## src/rtl/fxp_div_pkg.sv

```systemverilog
// fxp_div_pkg: shared types and sizing helpers for the fixed-point divider.
//   state_t    - controller states (IDLE, LOAD, CALC, DONE)
//   iter_bits  - number of quotient bits produced (WIDTH + FRAC)
//   cnt_bits   - iteration counter width for a given iteration count
package fxp_div_pkg;

    typedef enum logic [1:0] {
        IDLE = 2'd0,
        LOAD = 2'd1,
        CALC = 2'd2,
        DONE = 2'd3
    } state_t;

    function automatic int unsigned iter_bits(input int unsigned width,
                                              input int unsigned frac);
        return width + frac;
    endfunction

    function automatic int unsigned cnt_bits(input int unsigned iters);
        return $clog2(iters);
    endfunction

endpackage

```

## src/rtl/fxp_div_counter.sv

```systemverilog
// fxp_div_counter: iteration up-counter with synchronous clear and enable.
// Ports:
//   clock  - rising-edge clock
//   reset  - synchronous active-high reset (count to zero)
//   clear  - synchronous clear to zero (wins over enable)
//   enable - advance the count by one
//   last   - high while the count equals LAST (terminal count)
module fxp_div_counter #(
    parameter int unsigned CW   = 4,
    parameter int unsigned LAST = 13
) (
    input  logic clock,
    input  logic reset,
    input  logic clear,
    input  logic enable,
    output logic last
);

    logic [CW-1:0] count;

    always_ff @(posedge clock) begin
        if (reset || clear) begin
            count <= '0;
        end else if (enable) begin
            count <= count + 1'b1;
        end
    end

    assign last = (count == CW'(LAST));

endmodule

```

## src/rtl/fxp_divider.sv

```systemverilog
// fxp_divider: parametrised fixed-point restoring divider, Q = (A << FRAC) / B,
// one quotient bit per cycle, start/done handshake, divide-by-zero and
// overflow flags with saturation.
// Build option: define FXP_DIV_SIGNED_EN for two's-complement operands and
// result; undefined gives a purely unsigned divider.
// Ports:
//   clock  - rising-edge clock
//   reset  - synchronous active-high reset
//   start  - request, accepted only while ready=1
//   a_in   - dividend (WIDTH), sampled on accept
//   b_in   - divisor (WIDTH), sampled on accept
//   ready  - idle, can accept start
//   done   - one-cycle pulse when the result is valid
//   q_out  - quotient (WIDTH), held until the next accept
//   dvz    - divide-by-zero flag of the last operation
//   ovf    - overflow flag of the last operation
module fxp_divider
    import fxp_div_pkg::*;
#(
    parameter int unsigned WIDTH = 10,
    parameter int unsigned FRAC  = 4
) (
    input  logic             clock,
    input  logic             reset,
    input  logic             start,
    input  logic [WIDTH-1:0] a_in,
    input  logic [WIDTH-1:0] b_in,
    output logic             ready,
    output logic             done,
    output logic [WIDTH-1:0] q_out,
    output logic             dvz,
    output logic             ovf
);

    localparam int unsigned N  = iter_bits(WIDTH, FRAC);
    localparam int unsigned CW = cnt_bits(N);

    state_t state, state_next;

    logic [WIDTH-1:0] a_r, b_r;
    logic [WIDTH-1:0] a_mag, b_mag;
    logic [WIDTH-1:0] acc, acc_next;
    logic [WIDTH:0]   trial;
    logic             ge;
    logic [N-1:0]     sreg;
    // Only N-1 quotient bits are stored; the final bit joins them in q_next.
    logic [N-2:0]     qreg;
    logic [N-1:0]     q_next;
    logic [WIDTH-1:0] res_q;
    logic             res_ovf;
    logic             cnt_clear, cnt_en, cnt_last;

    // ---------------- FSM: state register ----------------
    always_ff @(posedge clock) begin
        if (reset) begin
            state <= IDLE;
        end else begin
            state <= state_next;
        end
    end

    // ---------------- FSM: next state ----------------
    always_comb begin
        state_next = state;
        unique case (state)
            IDLE: if (start) state_next = LOAD;
            LOAD: state_next = (b_r == '0) ? DONE : CALC;
            CALC: if (cnt_last) state_next = DONE;
            DONE: state_next = IDLE;
            default: state_next = IDLE;
        endcase
    end

    // ---------------- FSM: outputs ----------------
    always_comb begin
        ready     = (state == IDLE);
        done      = (state == DONE);
        cnt_clear = (state == LOAD);
        cnt_en    = (state == CALC);
    end

    fxp_div_counter #(
        .CW   (CW),
        .LAST (N - 1)
    ) u_iter_cnt (
        .clock  (clock),
        .reset  (reset),
        .clear  (cnt_clear),
        .enable (cnt_en),
        .last   (cnt_last)
    );

    // ---------------- datapath: combinational ----------------
`ifdef FXP_DIV_SIGNED_EN
    logic sign;

    localparam logic [N-1:0] LIM_NEG = N'(1) << (WIDTH - 1);
    localparam logic [N-1:0] LIM_POS = LIM_NEG - N'(1);

    // The magnitude of the most negative value, 2^(WIDTH-1), is held exactly
    // as an unsigned WIDTH-bit number, so no extra magnitude bit is stored.
    always_comb begin
        a_mag = a_r[WIDTH-1] ? (~a_r + 1'b1) : a_r;
        b_mag = b_r[WIDTH-1] ? (~b_r + 1'b1) : b_r;
    end
`else
    always_comb begin
        a_mag = a_r;
        b_mag = b_r;
    end
`endif

    always_comb begin
        trial    = {acc, sreg[N-1]};
        ge       = (trial >= {1'b0, b_r});
        acc_next = ge ? (trial[WIDTH-1:0] - b_r) : trial[WIDTH-1:0];
        q_next   = {qreg, ge};
    end

    always_comb begin
`ifdef FXP_DIV_SIGNED_EN
        res_ovf = sign ? (q_next > LIM_NEG) : (q_next > LIM_POS);
        if (res_ovf) begin
            res_q = sign ? {1'b1, {(WIDTH-1){1'b0}}} : {1'b0, {(WIDTH-1){1'b1}}};
        end else begin
            res_q = sign ? (~q_next[WIDTH-1:0] + 1'b1) : q_next[WIDTH-1:0];
        end
`else
        res_ovf = ((q_next >> WIDTH) != '0);
        res_q   = res_ovf ? '1 : q_next[WIDTH-1:0];
`endif
    end

    // ---------------- datapath: registers ----------------
    // The result is registered on the last CALC edge (using q_next) so q_out
    // and the flags change on the same edge that enters DONE and raises done.
    always_ff @(posedge clock) begin
        if (reset) begin
            a_r   <= '0;
            b_r   <= '0;
            acc   <= '0;
            sreg  <= '0;
            qreg  <= '0;
            q_out <= '0;
            dvz   <= 1'b0;
            ovf   <= 1'b0;
`ifdef FXP_DIV_SIGNED_EN
            sign  <= 1'b0;
`endif
        end else begin
            unique case (state)
                IDLE: begin
                    if (start) begin
                        a_r   <= a_in;
                        b_r   <= b_in;
                        q_out <= '0;
                        dvz   <= 1'b0;
                        ovf   <= 1'b0;
                    end
                end
                LOAD: begin
                    acc  <= '0;
                    sreg <= N'(a_mag) << FRAC;
                    qreg <= '0;
                    b_r  <= b_mag;
`ifdef FXP_DIV_SIGNED_EN
                    sign <= a_r[WIDTH-1] ^ b_r[WIDTH-1];
`endif
                    if (b_r == '0) begin
                        dvz <= 1'b1;
                    end
                end
                CALC: begin
                    acc  <= acc_next;
                    sreg <= {sreg[N-2:0], 1'b0};
                    qreg <= q_next[N-2:0];
                    if (cnt_last) begin
                        q_out <= res_q;
                        ovf   <= res_ovf;
                    end
                end
                DONE: begin
                end
                default: begin
                end
            endcase
        end
    end

endmodule

```

## config.mk

```make
export PLATFORM = ihp-sg13g2
export DESIGN_NAME = fxp_divider
export DESIGN_NICKNAME = d
export VERILOG_FILES = /design/src/rtl/fxp_div_pkg.sv /design/src/rtl/fxp_div_counter.sv /design/src/rtl/fxp_divider.sv
export SDC_FILE = /design/constraint.sdc
export NUM_CORES = 1
export LEC_CHECK = 0
export BUFFER_PORTS_ARGS = -buffer_cell sg13g2_buf_2
export CORE_AREA = 22 22 233 131
export CTS_CLUSTER_DIAMETER = 200
export DETAILED_ROUTE_END_ITERATION = 16
export DIE_AREA = 0 0 255 153
export PLACE_DENSITY = 0.59
export SYNTH_ARGS = -nofsm -noshare
export SYNTH_HDL_FRONTEND = slang
export SYNTH_SLANG_ARGS = --single-unit
```

## constraint.sdc

```tcl
create_clock -name clock -period 1.7 [get_ports clock]
set_input_delay 0.17 -clock clock [delete_from_list [all_inputs] [get_ports clock]]
set_output_delay 0.17 -clock clock [all_outputs]
set_load 0.02 [all_outputs]
```

## ihp-sg13g2_excerpts/config.mk

```make
# Some lines of ihp-sg13g2/config.mk
# The design's config.mk overrides what is set with ?=.
export DONT_USE_CELLS += \
sg13g2_lgcp_1 \
sg13g2_sighold \
sg13g2_slgcp_1 \
sg13g2_dfrbp_2
export IO_PLACER_V ?= Metal2
export IO_PLACER_H ?= Metal3
export MIN_ROUTING_LAYER    ?= Metal2
export MAX_ROUTING_LAYER    ?= Metal5
```

## ihp-sg13g2_excerpts/tech.lef

```lef
# Some lines of ihp-sg13g2/lef/sg13g2_tech.lef
LAYER Metal2
  TYPE ROUTING ;
  DIRECTION VERTICAL ;
  PITCH 0.48 ;
  WIDTH 0.20 ;
END Metal2
LAYER Metal3
  TYPE ROUTING ;
  DIRECTION HORIZONTAL ;
  PITCH 0.42 ;
  WIDTH 0.20 ;
END Metal3
LAYER Metal4
  TYPE ROUTING ;
  DIRECTION VERTICAL ;
  PITCH 0.48 ;
  WIDTH 0.20 ;
END Metal4
LAYER Metal5
  TYPE ROUTING ;
  DIRECTION HORIZONTAL ;
  PITCH 0.42 ;
  WIDTH 0.20 ;
END Metal5
# Some lines of ihp-sg13g2/lef/sg13g2_stdcell.lef
SITE CoreSite
  CLASS CORE ;
  SIZE 0.48 BY 3.78 ;
END CoreSite
```

## ihp-sg13g2_excerpts/setRC.tcl

```tcl
# Some lines of ihp-sg13g2/setRC.tcl
# kohm/um and pF/um, for estimates until the routed wires are extracted.
set_layer_rc -layer Metal2 -resistance 2.53519E-03 -capacitance 1.69121E-04
set_layer_rc -layer Metal3 -resistance 1.54329E-03 -capacitance 1.82832E-04
set_layer_rc -layer Metal4 -resistance 6.31424E-04 -capacitance 1.66454E-04
set_layer_rc -layer Metal5 -resistance 6.84051E-04 -capacitance 8.57431E-05
set_wire_rc -signal -resistance 2.07259E-03 -capacitance 1.73072E-04
set_wire_rc -clock -resistance 2.48603E-03 -capacitance 1.44812E-04
```

## ihp-sg13g2_excerpts/cells.lib

```liberty
/* An excerpt, not the whole library; the values are those that the flow read. It holds, for a
   selection of cell families, the type with the most total area after synthesis (run 1). It also
   covers part of the worst setup path after synthesis (run 1). Delay tables are given for some arcs
   of that path, cut to the rows and columns near its slews and loads. Where several tables fit an
   arc's edges, the slowest sets its delay; tables that set no delay on this path are left out.
   Everything else is left out. */
/* ihp-sg13g2/lib/sg13g2_stdcell_typ_1p20V_25C.lib */
library (sg13g2_stdcell_typ_1p20V_25C) {
  delay_model : table_lookup;
  capacitive_load_unit (1,pf);
  leakage_power_unit : "1pW";
  time_unit : "1ns";
  voltage_unit : "1V";
  nom_temperature : 25;
  nom_voltage : 1.2;
  operating_conditions (sg13g2_stdcell_typ_1p20V_25C) {
    process : 1;
    temperature : 25;
    voltage : 1.2;
  }
  lu_table_template (TIMING_DELAY_7x7ds1) {
    variable_1 : input_net_transition;
    variable_2 : total_output_net_capacitance;
  }
  cell (sg13g2_a21o_2) {
    area : 14.5152;
    pin (X) {
      direction : "output";
      function : "((A1*A2)+B1)";
      max_capacitance : 0.6;
      timing () {
        related_pin : "A1";
        timing_sense : positive_unate;
        timing_type : combinational;
        when : "!B1";
        cell_fall (TIMING_DELAY_7x7ds1) {
          index_1 ("0.0186, 0.0966");
          index_2 ("0.001, 0.0468, 0.078");
          values ( \
            "0.116168, 0.192407, 0.229488", \
            "0.146876, 0.22352, 0.260912" \
          );
        }
      }
    }
    pin (A1) {
      direction : "input";
      capacitance : 0.00289873;
    }
    pin (A2) {
      direction : "input";
      capacitance : 0.00289238;
    }
    pin (B1) {
      direction : "input";
      capacitance : 0.00274853;
    }
  }
  cell (sg13g2_a21oi_1) {
    area : 9.072;
    cell_leakage_power : 114.477;
    pin (Y) {
      direction : "output";
      function : "!((A1*A2)+B1)";
      max_capacitance : 0.3;
    }
    pin (A1) {
      direction : "input";
      capacitance : 0.00301392;
    }
    pin (A2) {
      direction : "input";
      capacitance : 0.00304949;
    }
    pin (B1) {
      direction : "input";
      capacitance : 0.00287829;
    }
  }
  cell (sg13g2_buf_4) {
    area : 14.5152;
    pin (X) {
      direction : "output";
      function : "A";
      max_capacitance : 1.2;
      timing () {
        related_pin : "A";
        timing_sense : positive_unate;
        timing_type : combinational;
        cell_rise (TIMING_DELAY_7x7ds1) {
          index_1 ("0.0186, 0.0966, 0.174");
          index_2 ("0.001, 0.0936, 0.156");
          values ( \
            "0.0708627, 0.146472, 0.190494", \
            "0.112562, 0.189354, 0.233147", \
            "0.142069, 0.221334, 0.264958" \
          );
        }
      }
    }
    pin (A) {
      direction : "input";
      capacitance : 0.00370215;
    }
  }
  cell (sg13g2_dfrbpq_1) {
    area : 48.9888;
    cell_leakage_power : 510.516;
    pin (Q) {
      direction : "output";
      function : "IQ";
      max_capacitance : 0.3;
    }
    pin (CLK) {
      direction : "input";
      capacitance : 0.00276968;
    }
    pin (D) {
      direction : "input";
      capacitance : 0.00141962;
    }
    pin (RESET_B) {
      direction : "input";
      capacitance : 0.00508666;
    }
    ff (IQ,IQN) {
      clear : "RESET_B'";
      clocked_on : "CLK";
      next_state : "D";
    }
  }
  cell (sg13g2_nand2_1) {
    area : 7.2576;
    cell_leakage_power : 81.2456;
    pin (Y) {
      direction : "output";
      function : "!(A*B)";
      max_capacitance : 0.3;
    }
    pin (A) {
      direction : "input";
      capacitance : 0.00288593;
    }
    pin (B) {
      direction : "input";
      capacitance : 0.00297812;
    }
  }
  cell (sg13g2_nand2b_1) {
    area : 9.072;
    pin (Y) {
      direction : "output";
      function : "!(!A_N*B)";
      max_capacitance : 0.3;
      timing () {
        related_pin : "A_N";
        timing_sense : positive_unate;
        timing_type : combinational;
        cell_rise (TIMING_DELAY_7x7ds1) {
          index_1 ("0.0186, 0.0966, 0.174");
          index_2 ("0.001, 0.0234");
          values ( \
            "0.0520899, 0.117563", \
            "0.0854411, 0.151485", \
            "0.106475, 0.173123" \
          );
        }
      }
    }
    pin (A_N) {
      direction : "input";
      capacitance : 0.00224218;
    }
    pin (B) {
      direction : "input";
      capacitance : 0.00302537;
    }
  }
  cell (sg13g2_or3_1) {
    area : 12.7008;
    pin (X) {
      direction : "output";
      function : "(A+B+C)";
      max_capacitance : 0.3;
      timing () {
        related_pin : "B";
        timing_sense : positive_unate;
        timing_type : combinational;
        cell_fall (TIMING_DELAY_7x7ds1) {
          index_1 ("0.0966, 0.174, 0.3294");
          index_2 ("0.001, 0.0234");
          values ( \
            "0.156272, 0.231527", \
            "0.177169, 0.254006", \
            "0.209146, 0.28931" \
          );
        }
      }
    }
    pin (A) {
      direction : "input";
      capacitance : 0.00259423;
    }
    pin (B) {
      direction : "input";
      capacitance : 0.00252763;
    }
    pin (C) {
      direction : "input";
      capacitance : 0.00240308;
    }
  }
}
```

# Word level (Yosys, flattened, before mapping)
# Cells that the tools add are included.
# totals
reg_bits	75
inputBits	23
out_inout_bits	14
# op_classes
magnitude_cmp	1
reduce_logical	11
n_mux	17
addsub	2
n_eq_ne	7
# ops
operator	n
two-way mux 10 bit	4
one-hot mux 10 bit (2 select lines)	2
one-hot mux 14 bit (2 select lines)	1
one-hot mux 13 bit (2 select lines)	1
nonzero test 14 bit	1
greater-or-equal comparator 11 x 10 -> 1 bit	1
logical NOT 10 bit	1
subtractor 10 bit	1
one-hot mux 2 bit (4 select lines)	1
AND reduction 3 bit	2
nonzero test 2 bit	3
adder 4 x 1 -> 4 bit (second input constant)	1
== test 2 bit (second input constant)	2
== test 4 bit (second input constant)	1
two-way mux 1 bit	4
two-way mux 2 bit	2
inequality test 2 bit (second input constant)	2
one-hot mux 1 bit (2 select lines)	2
AND reduction 2 bit	2
== test 2 x 1 -> 1 bit (second input constant)	1
logical NOT 2 bit	1
inequality test 2 x 1 -> 1 bit (second input constant)	1
logical OR 1 bit	1

# Longest topological paths before layout
# Gate-level depths: netlist (run 1).
# logic_depth
word_depth	4
depth_mapped	11
ltp_nobuf	8

# Hierarchy
# From an unflattened synthesis (run 1), not the netlist that was laid out.
# hier_totals
cells_unflattened	458
area_unflattened_um2	6972.4
# modules_own_cells
module	cells_per_inst	area_each_um2	instances
fxp_divider	440	6620.4	1
fxp_div_counter	18	352.0	1

# Worst setup path before layout (run 1)
# OpenSTA, ideal clock, no wires.
# synth_path
kind	register -> register
startpoint	register sreg[13]
endpoint	register acc[3]
path_slack_ns	0.304
setup_ns	0.122
arrival_time_ns	1.275
stages_incl_launch_ff	11
t_required_ns	1.578
synth_period_minus_slack_ns	1.396
cell_sequence	dfrbpq_1 nand2b_1 a221oi_1 or3_1 a21o_2 nand4_1 buf_4 nand3_1 buf_8 or4_1 nand4_1
# synth_via
elab_chain_cells	3
# synth_lines
element	line	rtl
start, declared	fxp_divider.sv:45	logic [N-1:0] sreg;
start signal, assigned	fxp_divider.sv:163	sreg <= N'(a_mag) << FRAC;
start signal, assigned	fxp_divider.sv:175	sreg <= {sreg[N-2:0], 1'b0};
subtractor 10 bit / greater-or-equal comparator 11 x 10 -> 1 bit (equally long branches)	fxp_divider.sv:116, fxp_divider.sv:115	
two-way mux 10 bit (*)	fxp_divider.sv:116	acc_next = ge ? (trial[WIDTH-1:0] - b_r) : trial[WIDTH-1:0];
one-hot mux 10 bit (2 select lines) (*)	fxp_divider.sv:151	unique case (state)
end signal, assigned	fxp_divider.sv:174	acc <= acc_next;
end, declared	fxp_divider.sv:42	logic [WIDTH-1:0] acc, acc_next;
# Mark *: on every way between the ends. The rest lies on a longest branch, timed or not.
# A chain may end at the register's enable or synchronous reset.

# Worst setup path in the final report (run 1)
# layout_path
startpoint	register b_r[0], in the netlist b_mag[0]
endpoint	register q_out[0]
# layout_via
elab_chain_cells	4
# layout_lines
element	line	rtl
start, declared	fxp_divider.sv:40	logic [WIDTH-1:0] a_r, b_r;
start signal, assigned	fxp_divider.sv:155	b_r <= b_in;
start signal, assigned	fxp_divider.sv:165	b_r <= b_mag;
greater-or-equal comparator 11 x 10 -> 1 bit	fxp_divider.sv:115	ge = (trial >= {1'b0, b_r});
two-way mux 10 bit	fxp_divider.sv:130	res_q = res_ovf ? '1 : q_next[WIDTH-1:0];
two-way mux 10 bit	fxp_divider.sv:177	if (cnt_last) begin
one-hot mux 10 bit (2 select lines)	fxp_divider.sv:151	
end signal, assigned	fxp_divider.sv:178	q_out <= res_q;
end, declared	fxp_divider.sv:30	output logic [WIDTH-1:0] q_out,
# Every way passes these cells. The select of a mux whose other input is x is not followed.

# Use of the excerpt's cells after synthesis (run 1)
# synth_cell_usage
cell_type	n	total_area_um2
dfrbpq_1	71	3478.2
nand2_1	97	704.0
a21oi_1	48	435.5
nand2b_1	15	136.1
buf_4	4	58.1
or3_1	4	50.8
a21o_2	3	43.5
types not in the excerpt (26)	273	2793.9
total	515	7700.0

# Worst setup path after synthesis (run 1), arc by arc
# OpenSTA, ideal clock, no wires.
# synth_launch
kind	register -> register
launch_clk_at_ns	0.0000
# synth_path_arcs
cell_type	pins	edge_in_out	input_transition_ns	load_pF	arc_delay_ns	out_arrival_ns
dfrbpq_1	CLK to Q	rise to rise	0.0000	0.0218	0.2077	0.2077
nand2b_1	A_N to Y	rise to rise	0.0968	0.0029	0.0912	0.2988
a221oi_1	B1 to Y	rise to fall	0.0350	0.0083	0.0842	0.3830
or3_1	B to X	fall to fall	0.1016	0.0059	0.1742	0.5572
a21o_2	A1 to X	fall to fall	0.0434	0.0088	0.1389	0.6961
nand4_1	C to Y	fall to rise	0.0402	0.0039	0.0507	0.7468
buf_4	A to X	rise to rise	0.0473	0.0156	0.0982	0.8450
nand3_1	B to Y	rise to fall	0.0341	0.0084	0.1039	0.9489
buf_8	A to X	fall to fall	0.0945	0.0256	0.1080	1.0569
or4_1	C to X	fall to fall	0.0276	0.0029	0.1766	1.2335
nand4_1	B to Y	fall to rise	0.0418	0.0014	0.0410	1.2745
# synth_path_end
arrival_time_ns	1.2745
t_required_ns	1.5782
path_slack_ns	0.3037

==> results.json, run 1 <==
{
  "status": "finished, violations left",
  "violations": "max-fanout violations",
  "ff_latch_area_um2": 3482,
  "min_period_ns": 1.545,
  "cts_buffers": 17,
  "finalMaxSlewViolations": 0,
  "slew_headroom_pct": 86.93,
  "via_count": 3734,
  "hold_slack_ns": 0.04125,
  "cts_tree": "built",
  "gr-total-overflow": 0,
  "p_per_area_nw_per_um2": 626.0,
  "p_leak_nw": 849.1,
  "hold_class": "input pin to register",
  "nWellTaps": 0,
  "cp-end-kind": "register",
  "clk_pin_slew_ns": 0.03,
  "wl_per_cell_um": 23.99,
  "cts.sinks": 71,
  "nets": 672,
  "antenna_found_initial": 0,
  "drv_cap": 0,
  "grt_pass1_vias": 3958,
  "ant_nets": 0,
  "yosys_warnings": 1,
  "multi_input_area_um2": 3729,
  "ir_worst_vdd_mv": 10.36,
  "place_congestion": 0.5009,
  "synth_commonest_cells": "nand2_1 (97), dfrbpq_1 (71), a21oi_1 (48), nor2_1 (36), buf_1 (32)",
  "arrival_ns": 1.73,
  "ys.flop_type": "dfrbpq_1",
  "firstDrtPassIters": 4,
  "skew_ns": 0.02265,
  "synth_top_cell_by_area": "dfrbpq_1",
  "area_growth_pct": 21.84,
  "hpwl_um": 12390,
  "criticalPathCategory": "register to register",
  "yosys-top-cells-area": "dfrbpq_1 (45%), nand2_1 (9.1%), a21oi_1 (5.7%)",
  "ys_seq_area_share_pct": 45.17,
  "hold_viol": 0,
  "fin_crit_sh_pct": 90.89,
  "synth_cell_types": 33,
  "drt_iter0_drc": 139,
  "worst_path_largest_cell_delay_ns": 0.25,
  "cts_root_buf": "buf_8",
  "portBuffers": 36,
  "grt_pass1_wl_um": 24640,
  "die_x_um": 255,
  "syn_avg_cell_area_um2": 14.95,
  "viasPerCell": 5.692,
  "initial_core_util_pct": 34.53,
  "num_antenna_cells": 0,
  "rows": 28,
  "drc_errors": 0,
  "cts_buffer_depth": 2,
  "cp.required_ns": 1.88,
  "crit_slowest_cell": "dfrbpq_1",
  "drt_wl_total_um": 15740,
  "tns_ns": 0,
  "synth_most_common_cell": "nand2_1",
  "start_kind": "register",
  "ys_ff_latch": 71,
  "netlist_area_um2": 7700,
  "die_y_um": 153,
  "htree_levels": 4,
  "rsz0062_at_grt": "no",
  "drv_fanout": 1,
  "setup_viol": 0,
  "core_area_um2": 22300,
  "worstPathCellList": "nand3b_1 > and3_1 > a21o_2 > o21ai_1 > nand3b_1 > nand3_1 > buf_1 > nor2b_1 > o21ai_1",
  "grt_max_degree": 17,
  "drive_gt1_share_pct": 10.52,
  "clk_latency_ns": 0.31,
  "yosys.area.top_type_share_pct": 45.17,
  "clock.fmax_mhz": 647.2,
  "ios": 37,
  "die_area_um2": 39020,
  "crit_path_max_fanout": 6,
  "worstMarginPinSlew_ns": 0.3277,
  "nFillCells": 1405,
  "syn_inst": 515,
  "grt.total_usage_pct": 5.503
}
==> worst max-delay path, delay by kind of cell, from the launching register on <==
family	cells	cell delay [ns]
AOI/OAI and AO/OA	3	0.39
DFF	1	0.25
buffers and inverters	1	0.15
and+or+nand+nor	5	0.66
==> worst paths after layout <==
check,startpoint,endpoint,slack (ns),cells past startpoint
worst max-delay path,b_mag[0],q_out[0],0.15,9
worst min-delay path,a_in[7],a_mag[7],0.04,3
worst max register to register,b_mag[0],q_out[0],0.15,9
worst min register to register,q_out[5],q_out[5],0.29,2
==> placed cells by master, fill, tap and decap left out, types with 2 or more instances in the layout <==
cell type       n
and2_1         14
buf_8           2
tiehi          71
or4_1           6
a221oi_1        5
buf_1          44
a21oi_2         2
nand3_1        23
nand2_1        97
dlygate4sd3_1   6
a21oi_1        48
nor3_1         14
o21ai_1        30
a21o_2          3
nor2_1         36
xnor2_1         9
nand4_1        13
inv_1          20
a21o_1          5
dfrbpq_2        2
nor4_1          4
a22oi_1         7
or2_1           5
xor2_1          5
buf_16         16
or3_1           4
nor2b_2         4
nand3b_1        4
nand2b_1       15
dfrbpq_1       69
mux2_1         20
nor2b_1        12
buf_2          37
==> logic make-up after synthesis <==
group | after synthesis | share of synthesized area, %
compound gates | 100 | 12.89
simple gates | 253 | 28.18
other cells | 1 | 0.09425
mux | 20 | 4.713
xor+xnor | 14 | 2.639
buf+inv | 56 | 6.315
flops | 71 | 45.17
==> per-layer routing <==
| layer | track usage (%) | up-vias | wire [um] | part of all wire (%) |
|---|---|---|---|---|
| Metal5 | 0 | - | 0 | 0 |
| Metal3 | 10.62 | 55 | 8262 | 53 |
| Metal4 | 0 | 0 | 246 | 1.6 |
| Metal1 | - | 2003 | - | - |
| Metal2 | 11.40 | 1676 | 7226 | 46 |
==> where the power goes <==
group | internal, mW | switching (mW)
Sequential | 2.53 | 0.129
Combinational | 0.490 | 0.693
Clock | 1.42 | 0.606
Total | 4.44 | 1.43
==> stage by stage <==
step                worst slack [ns]  cells  cell area, um2  power (mW)  util (%)
CTS                          0.09647    649            9270       5.889     41.56
floorplan                     0.3037    585            8208       3.565         -
finish                        0.1548    656            9382       5.873     42.07
detailed placement            0.1520    623            8471       3.831     37.98
global placement              0.1999    623            8471       3.795     37.98
global route                0.002074    656            9382       6.136     42.07
==> timing repair <==
item,in CTS,in global routing
setup endpoints to repair,0,4
endpoints found under the hold margin,0,6
resized for setup,0,4
setup buffers,0,1
hold buffers,0,6
==> flip-flops by register name, indices dropped and copies added, names as in the netlist <==
signal and flops:
b_mag 10, acc 10, qreg 13, sreg 10
u_iter_cnt.count 4, state 2, ovf 1, q_out 10
dvz 1, a_mag 10
==> layout make-up <==
class	count	area share, %
Multi-Input combinational cell	387	39.74
Clock inverter	9	0.5221
Inverter	12	0.7155
Clock buffer	17	7.987
Tie cell	71	5.492
Sequential cell	71	37.11
Timing Repair Buffer	89	8.432
(Power assumes the default switching activity.)
==> run 2, diff against run 1 <==
Settings changed: CORE_AREA 22 22 233 131 to 22 22 149 202, DIE_AREA 0 0 255 153 to 0 0 171 224, PLACE_DENSITY 0.59 to 0.58.
==> run 2 against run 1 <==
  * The run still ends with max-fanout violations unresolved
  * Global-route usage shrank 0.30 points
  * Sequential power is essentially flat
  * Core utilization shrank 1.1 points
  * Cell area shrank 1.8%
  * Combinational power shrank 6%
  * Register-to-register slack is essentially flat
  * Critical path type unchanged
  * Largest cell class unchanged
  * Largest power group unchanged
==> results.json, run 2 (synthesis gave the netlist of run 1 again) <==
{
  "cts_resized": 0,
  "clk_pin_slew_ns": 0.03,
  "firstDrtPassIters": 4,
  "final_common_cell": "nand2_1",
  "crit_path_max_fanout": 6,
  "num_antenna_cells": 0,
  "htree_levels": 4,
  "cts_hold_buf": 0,
  "initial_core_util_pct": 34.20,
  "p_leak_nw": 874.7,
  "clock.fmax_mhz": 648.1,
  "via_count": 3702,
  "hpwl_um": 10930,
  "drv_fanout": 1,
  "fin_area_um2": 9217,
  "drive_gt1_share_pct": 9.767,
  "cts_root_buf": "buf_8",
  "nWellTaps": 0,
  "path_common_cell": "nand3b_1",
  "cts_buffer_depth": 2,
  "p_per_area_nw_per_um2": 627.5,
  "finalMaxSlewViolations": 0,
  "viasPerCell": 5.740,
  "rsz0062_at_grt": "no",
  "skew_ns": 0.007824,
  "min_period_ns": 1.543,
  "fin_cells": 645,
  "cp-end-kind": "register",
  "hold_viol": 0,
  "ios": 37,
  "die_y_um": 224,
  "cts_buffers": 17,
  "grt_max_degree": 17,
  "worst_path_largest_cell_delay_ns": 0.25,
  "drv_cap": 0,
  "cts_setup_buffers": 0,
  "crit_buf_inv": 1,
  "hold_slack_ns": 0.04426,
  "setup_viol": 0,
  "die_area_um2": 38300,
  "pre_cts_ws_ns": 0.1746,
  "worstMarginPinSlew_ns": 0.3383,
  "mostFrequentLayoutCells": "nand2_1 (97), dfrbpq_1 (71), tiehi (71), a21oi_1 (48), buf_1 (42)",
  "fin_crit_sh_pct": 90.76,
  "portBuffers": 36,
  "grt.total_usage_pct": 5.200,
  "arrival_ns": 1.71,
  "drt_iter0_drc": 201,
  "rows": 47,
  "worst_slack_ns": 0.1570,
  "antenna_found_initial": 0,
  "criticalPathCategory": "register to register",
  "ant_nets": 0,
  "core_area_um2": 22510,
  "place_congestion": 0.4828,
  "area_growth_pct": 19.70,
  "grt_pass1_wl_um": 23050,
  "wl_per_cell_um": 21.84,
  "nets": 661,
  "dp_cells": 619,
  "clk_latency_ns": 0.30,
  "slew_headroom_pct": 86.51,
  "cts.sinks": 71,
  "tns_ns": 0,
  "gr-total-overflow": 0,
  "die_x_um": 171,
  "hold_class": "input pin to register",
  "drc_errors": 0,
  "rrSetupSlack_ns": 0.16,
  "placed_cell_area_um2": 8419,
  "ir_worst_vdd_mv": 17.46,
  "worstPathCellList": "nand3b_1 > and3_1 > a21o_2 > o21ai_1 > nand3b_1 > nand3_1 > buf_1 > or4_1 > nand4_1",
  "grt_pass1_vias": 3793,
  "cp_top_family": "simple AND/OR/NAND/NOR gates",
  "start_kind": "register",
  "status": "finished, violations left",
  "crit_slowest_cell": "dfrbpq_1",
  "largest_reg_flops": 13,
  "cp.required_ns": 1.87,
  "drt_wl_total_um": 14090,
  "regMostFlops": "qreg",
  "violations": "max-fanout violations",
  "cts_tree": "built"
}
==> run 2: worst paths after layout <==
| check | endpoint | start | depth (start not counted) |
|---|---|---|---|
| setup / recovery | acc[7] | b_mag[0] | 9 |
| hold / removal | a_mag[6] | a_in[6] | 3 |
| setup reg to reg | acc[7] | b_mag[0] | 9 |
| hold reg to reg | q_out[8] | q_out[8] | 2 |
==> run 2: cell type report <==
cell class              instances  area (um2)
clock inverters                 9       48.99
inverters                      12       65.32
fillers                      1423       13300
clock buffers                  17       749.3
flip-flops and latches         71        3478
multi-input cells             387        3729
repair buffers                 78       631.4
tie cells                      71       515.3
==> run 2: power breakdown <==
part	internal (mW)	switching, mW	total, mW
Sequential	2.53	0.127	2.66
Combinational	0.470	0.638	1.11
Clock	1.42	0.597	2.02
==> run 2: routing by layer <==
metal / wire [um] / GRT usage (%) / vias up
Metal1: - / - / 1987
Metal2: 8211 / 14.25 / 1654
Metal3: 5585 / 7.269 / 61
Metal4: 288 / 0 / 0
Metal5: 0 / 0 / -
==> run 2: worst register-to-register path, stage by stage (launching register included) <==
cell and delay, ns:
dfrbpq_1 0.25, nand3b_1 0.16, and3_1 0.15, a21o_2 0.16
o21ai_1 0.16, nand3b_1 0.14, nand3_1 0.07, buf_1 0.13
or4_1 0.11, nand4_1 0.09
==> run 2: metrics by stage <==
step           util, %  total power [mW]
6_report         40.94             5.784
5_1_grt          40.94             6.048
4_1_cts          40.94             5.834
3_5_place_dp     37.40             3.780
3_3_place_gp     37.40             3.750
2_1_floorplan        -             3.565
==> run 3, diff against run 2 <==
==> constraint.sdc (replaced) <==
create_clock -name clock -period 1.7 [get_ports clock]
set_input_delay 0.34 -clock clock [delete_from_list [all_inputs] [get_ports clock]]
set_output_delay 0.34 -clock clock [all_outputs]
set_load 0.02 [all_outputs]
==> run 3 against run 2 <==
  * The run still ends with max-fanout violations unresolved
  * Critical endpoint is now done
  * Clock skew fell by 0.00055 ns
  * Non-clock buffer count rose by 2
  * Sequential power barely moved
  * Critical path type is now register to output pin
==> results.json, run 3 (synthesis gave the netlist of run 1 again) <==
{
  "nFillCells": 1420,
  "startpoint": "state[1]",
  "arrival_ns": 1.18,
  "hold_viol": 0,
  "ios": 37,
  "metal3_wirelength_um": 5498,
  "cts.sinks": 71,
  "whs_endpoint": "b_mag[7]",
  "cts_tree": "built",
  "utilization_pct": 41.01,
  "clk_pin_slew_ns": 0.03,
  "drv_cap": 0,
  "htree_levels": 4,
  "die_area_um2": 38300,
  "crit_slowest_cell": "dfrbpq_1",
  "cts_setup_buffers": 0,
  "holdPathStages": 3,
  "die_x_um": 171,
  "finalMaxSlewViolations": 0,
  "violations": "max-fanout violations",
  "final_common_cell": "nand2_1",
  "worst_path_largest_cell_delay_ns": 0.23,
  "p_leak_nw": 872.1,
  "min_period_ns": 1.520,
  "mostFrequentLayoutCells": "nand2_1 (97), dfrbpq_1 (71), tiehi (71), a21oi_1 (48), buf_1 (44)",
  "metal2Wirelength_um": 8363,
  "tns_ns": 0,
  "start_kind": "register",
  "grt.total_usage_pct": 5.157,
  "clk_latency_ns": 0.29,
  "nets": 663,
  "rrSetupSlack_ns": 0.18,
  "criticalPathCategory": "register to output pin",
  "area_growth_pct": 19.89,
  "hpwl_um": 11110,
  "reg2regPathDepth": 9,
  "worstMarginPinSlew_ns": 0.3528,
  "r2r-end": "acc[3]",
  "worst_slack_ns": 0.1798,
  "via_count": 3706,
  "largest_reg_flops": 13,
  "crit_path_max_fanout": 8,
  "grt_pass1_vias": 3738,
  "die_y_um": 224,
  "firstDrtPassIters": 4,
  "regMostFlops": "qreg",
  "viasPerCell": 5.728,
  "drc_errors": 0,
  "cts_root_buf": "buf_8",
  "wl_per_cell_um": 21.96,
  "min_from": "b_in[7]",
  "place_congestion": 0.4832,
  "gr-total-overflow": 0,
  "clock.fmax_mhz": 657.8,
  "num_antenna_cells": 0,
  "slew_headroom_pct": 85.93,
  "cp-end-kind": "output pin",
  "rsz0062_at_grt": "no",
  "antenna_found_initial": 0,
  "multi_input_area_um2": 3729,
  "cp.required_ns": 1.36,
  "rows": 47,
  "portBuffers": 36,
  "drt_iter0_drc": 139,
  "ant_nets": 0,
  "drt_wl_total_um": 14210,
  "route.metal4.wl_um": 345,
  "core_area_um2": 22510,
  "setup_viol": 0,
  "drv_fanout": 1,
  "p_per_area_nw_per_um2": 627.4,
  "skew_ns": 0.007271,
  "hold_class": "input pin to register",
  "status": "finished, violations left",
  "drive_gt1_share_pct": 9.737,
  "cts_buffers": 17,
  "cts_buffer_depth": 2,
  "worstPathCellList": "buf_1 > inv_1 > nor2_1 > buf_2",
  "finalPower_mw": 5.792,
  "nWellTaps": 0,
  "initial_core_util_pct": 34.20,
  "cts_hold_buf": 0,
  "rr_startpoint": "sreg[13]",
  "grt_max_degree": 17,
  "ff_latch_area_um2": 3478,
  "fin_crit_sh_pct": 89.42,
  "grt_pass1_wl_um": 22920,
  "ir_worst_vdd_mv": 9.121,
  "pre_cts_ws_ns": 0.1905,
  "cts_resized": 0
}
run 3: cell types whose count changed in the layout (fill, tap and decap cells not counted):
cell | before | now
buf_1 | 42 | 44
run 3: where the power goes:
| group | internal (mW) | switching [mW] | total [mW] |
|---|---|---|---|
| sequential | 2.53 | 0.126 | 2.66 |
| combinational | 0.473 | 0.644 | 1.12 |
| clock | 1.42 | 0.597 | 2.02 |
| total | 4.42 | 1.37 | 5.79 |
run 3: worst max-delay path by stage:
| stage | end | slack (ns) | cells after the start |
|---|---|---|---|
| 5_1_grt | acc[3] | 0.02 | 9 |
| 3_3_place_gp | acc[0] | 0.25 | 9 |
| 3_5_place_dp | acc[3] | 0.19 | 9 |
| 4_1_cts | acc[3] | 0.16 | 9 |
| 2_1_floorplan | acc[3] | 0.30 | 10 |
| 6_report | done | 0.18 | 4 |
run 3: metal layers:
metal / part of all wire (%) / vias to the layer above / track usage (%)
Metal4: 2.4 / 0 / 0
Metal3: 39 / 77 / 7.324
Metal5: 0 / - / 0
Metal1: - / 1989 / -
Metal2: 59 / 1640 / 13.99
run 3: through the flow:
stage               area (um2)  std cells  hold WS (ns)
floorplan                 8208        585        0.2773
global placement          8433        621        0.2835
detailed placement        8433        621        0.2883
CTS                       9232        647        0.1941
global route              9232        647        0.1952
finish                    9232        647        0.2179
run 3: area by class of cell:
| class | count | area share [%] |
|---|---|---|
| Clock buffer | 17 | 8.117 |
| Clock inverter | 9 | 0.5307 |
| Sequential cell | 71 | 37.68 |
| Tie cell | 71 | 5.582 |
| Timing Repair Buffer | 80 | 6.997 |
| Multi-Input combinational cell | 387 | 40.39 |
| Inverter | 12 | 0.7075 |
run 3: critical path, delay by kind of cell (launching register included):
family	cells	cell delay [ns]
buffers and inverters	3	0.50
flip-flops	1	0.23
AND/OR/NAND/NOR	1	0.16
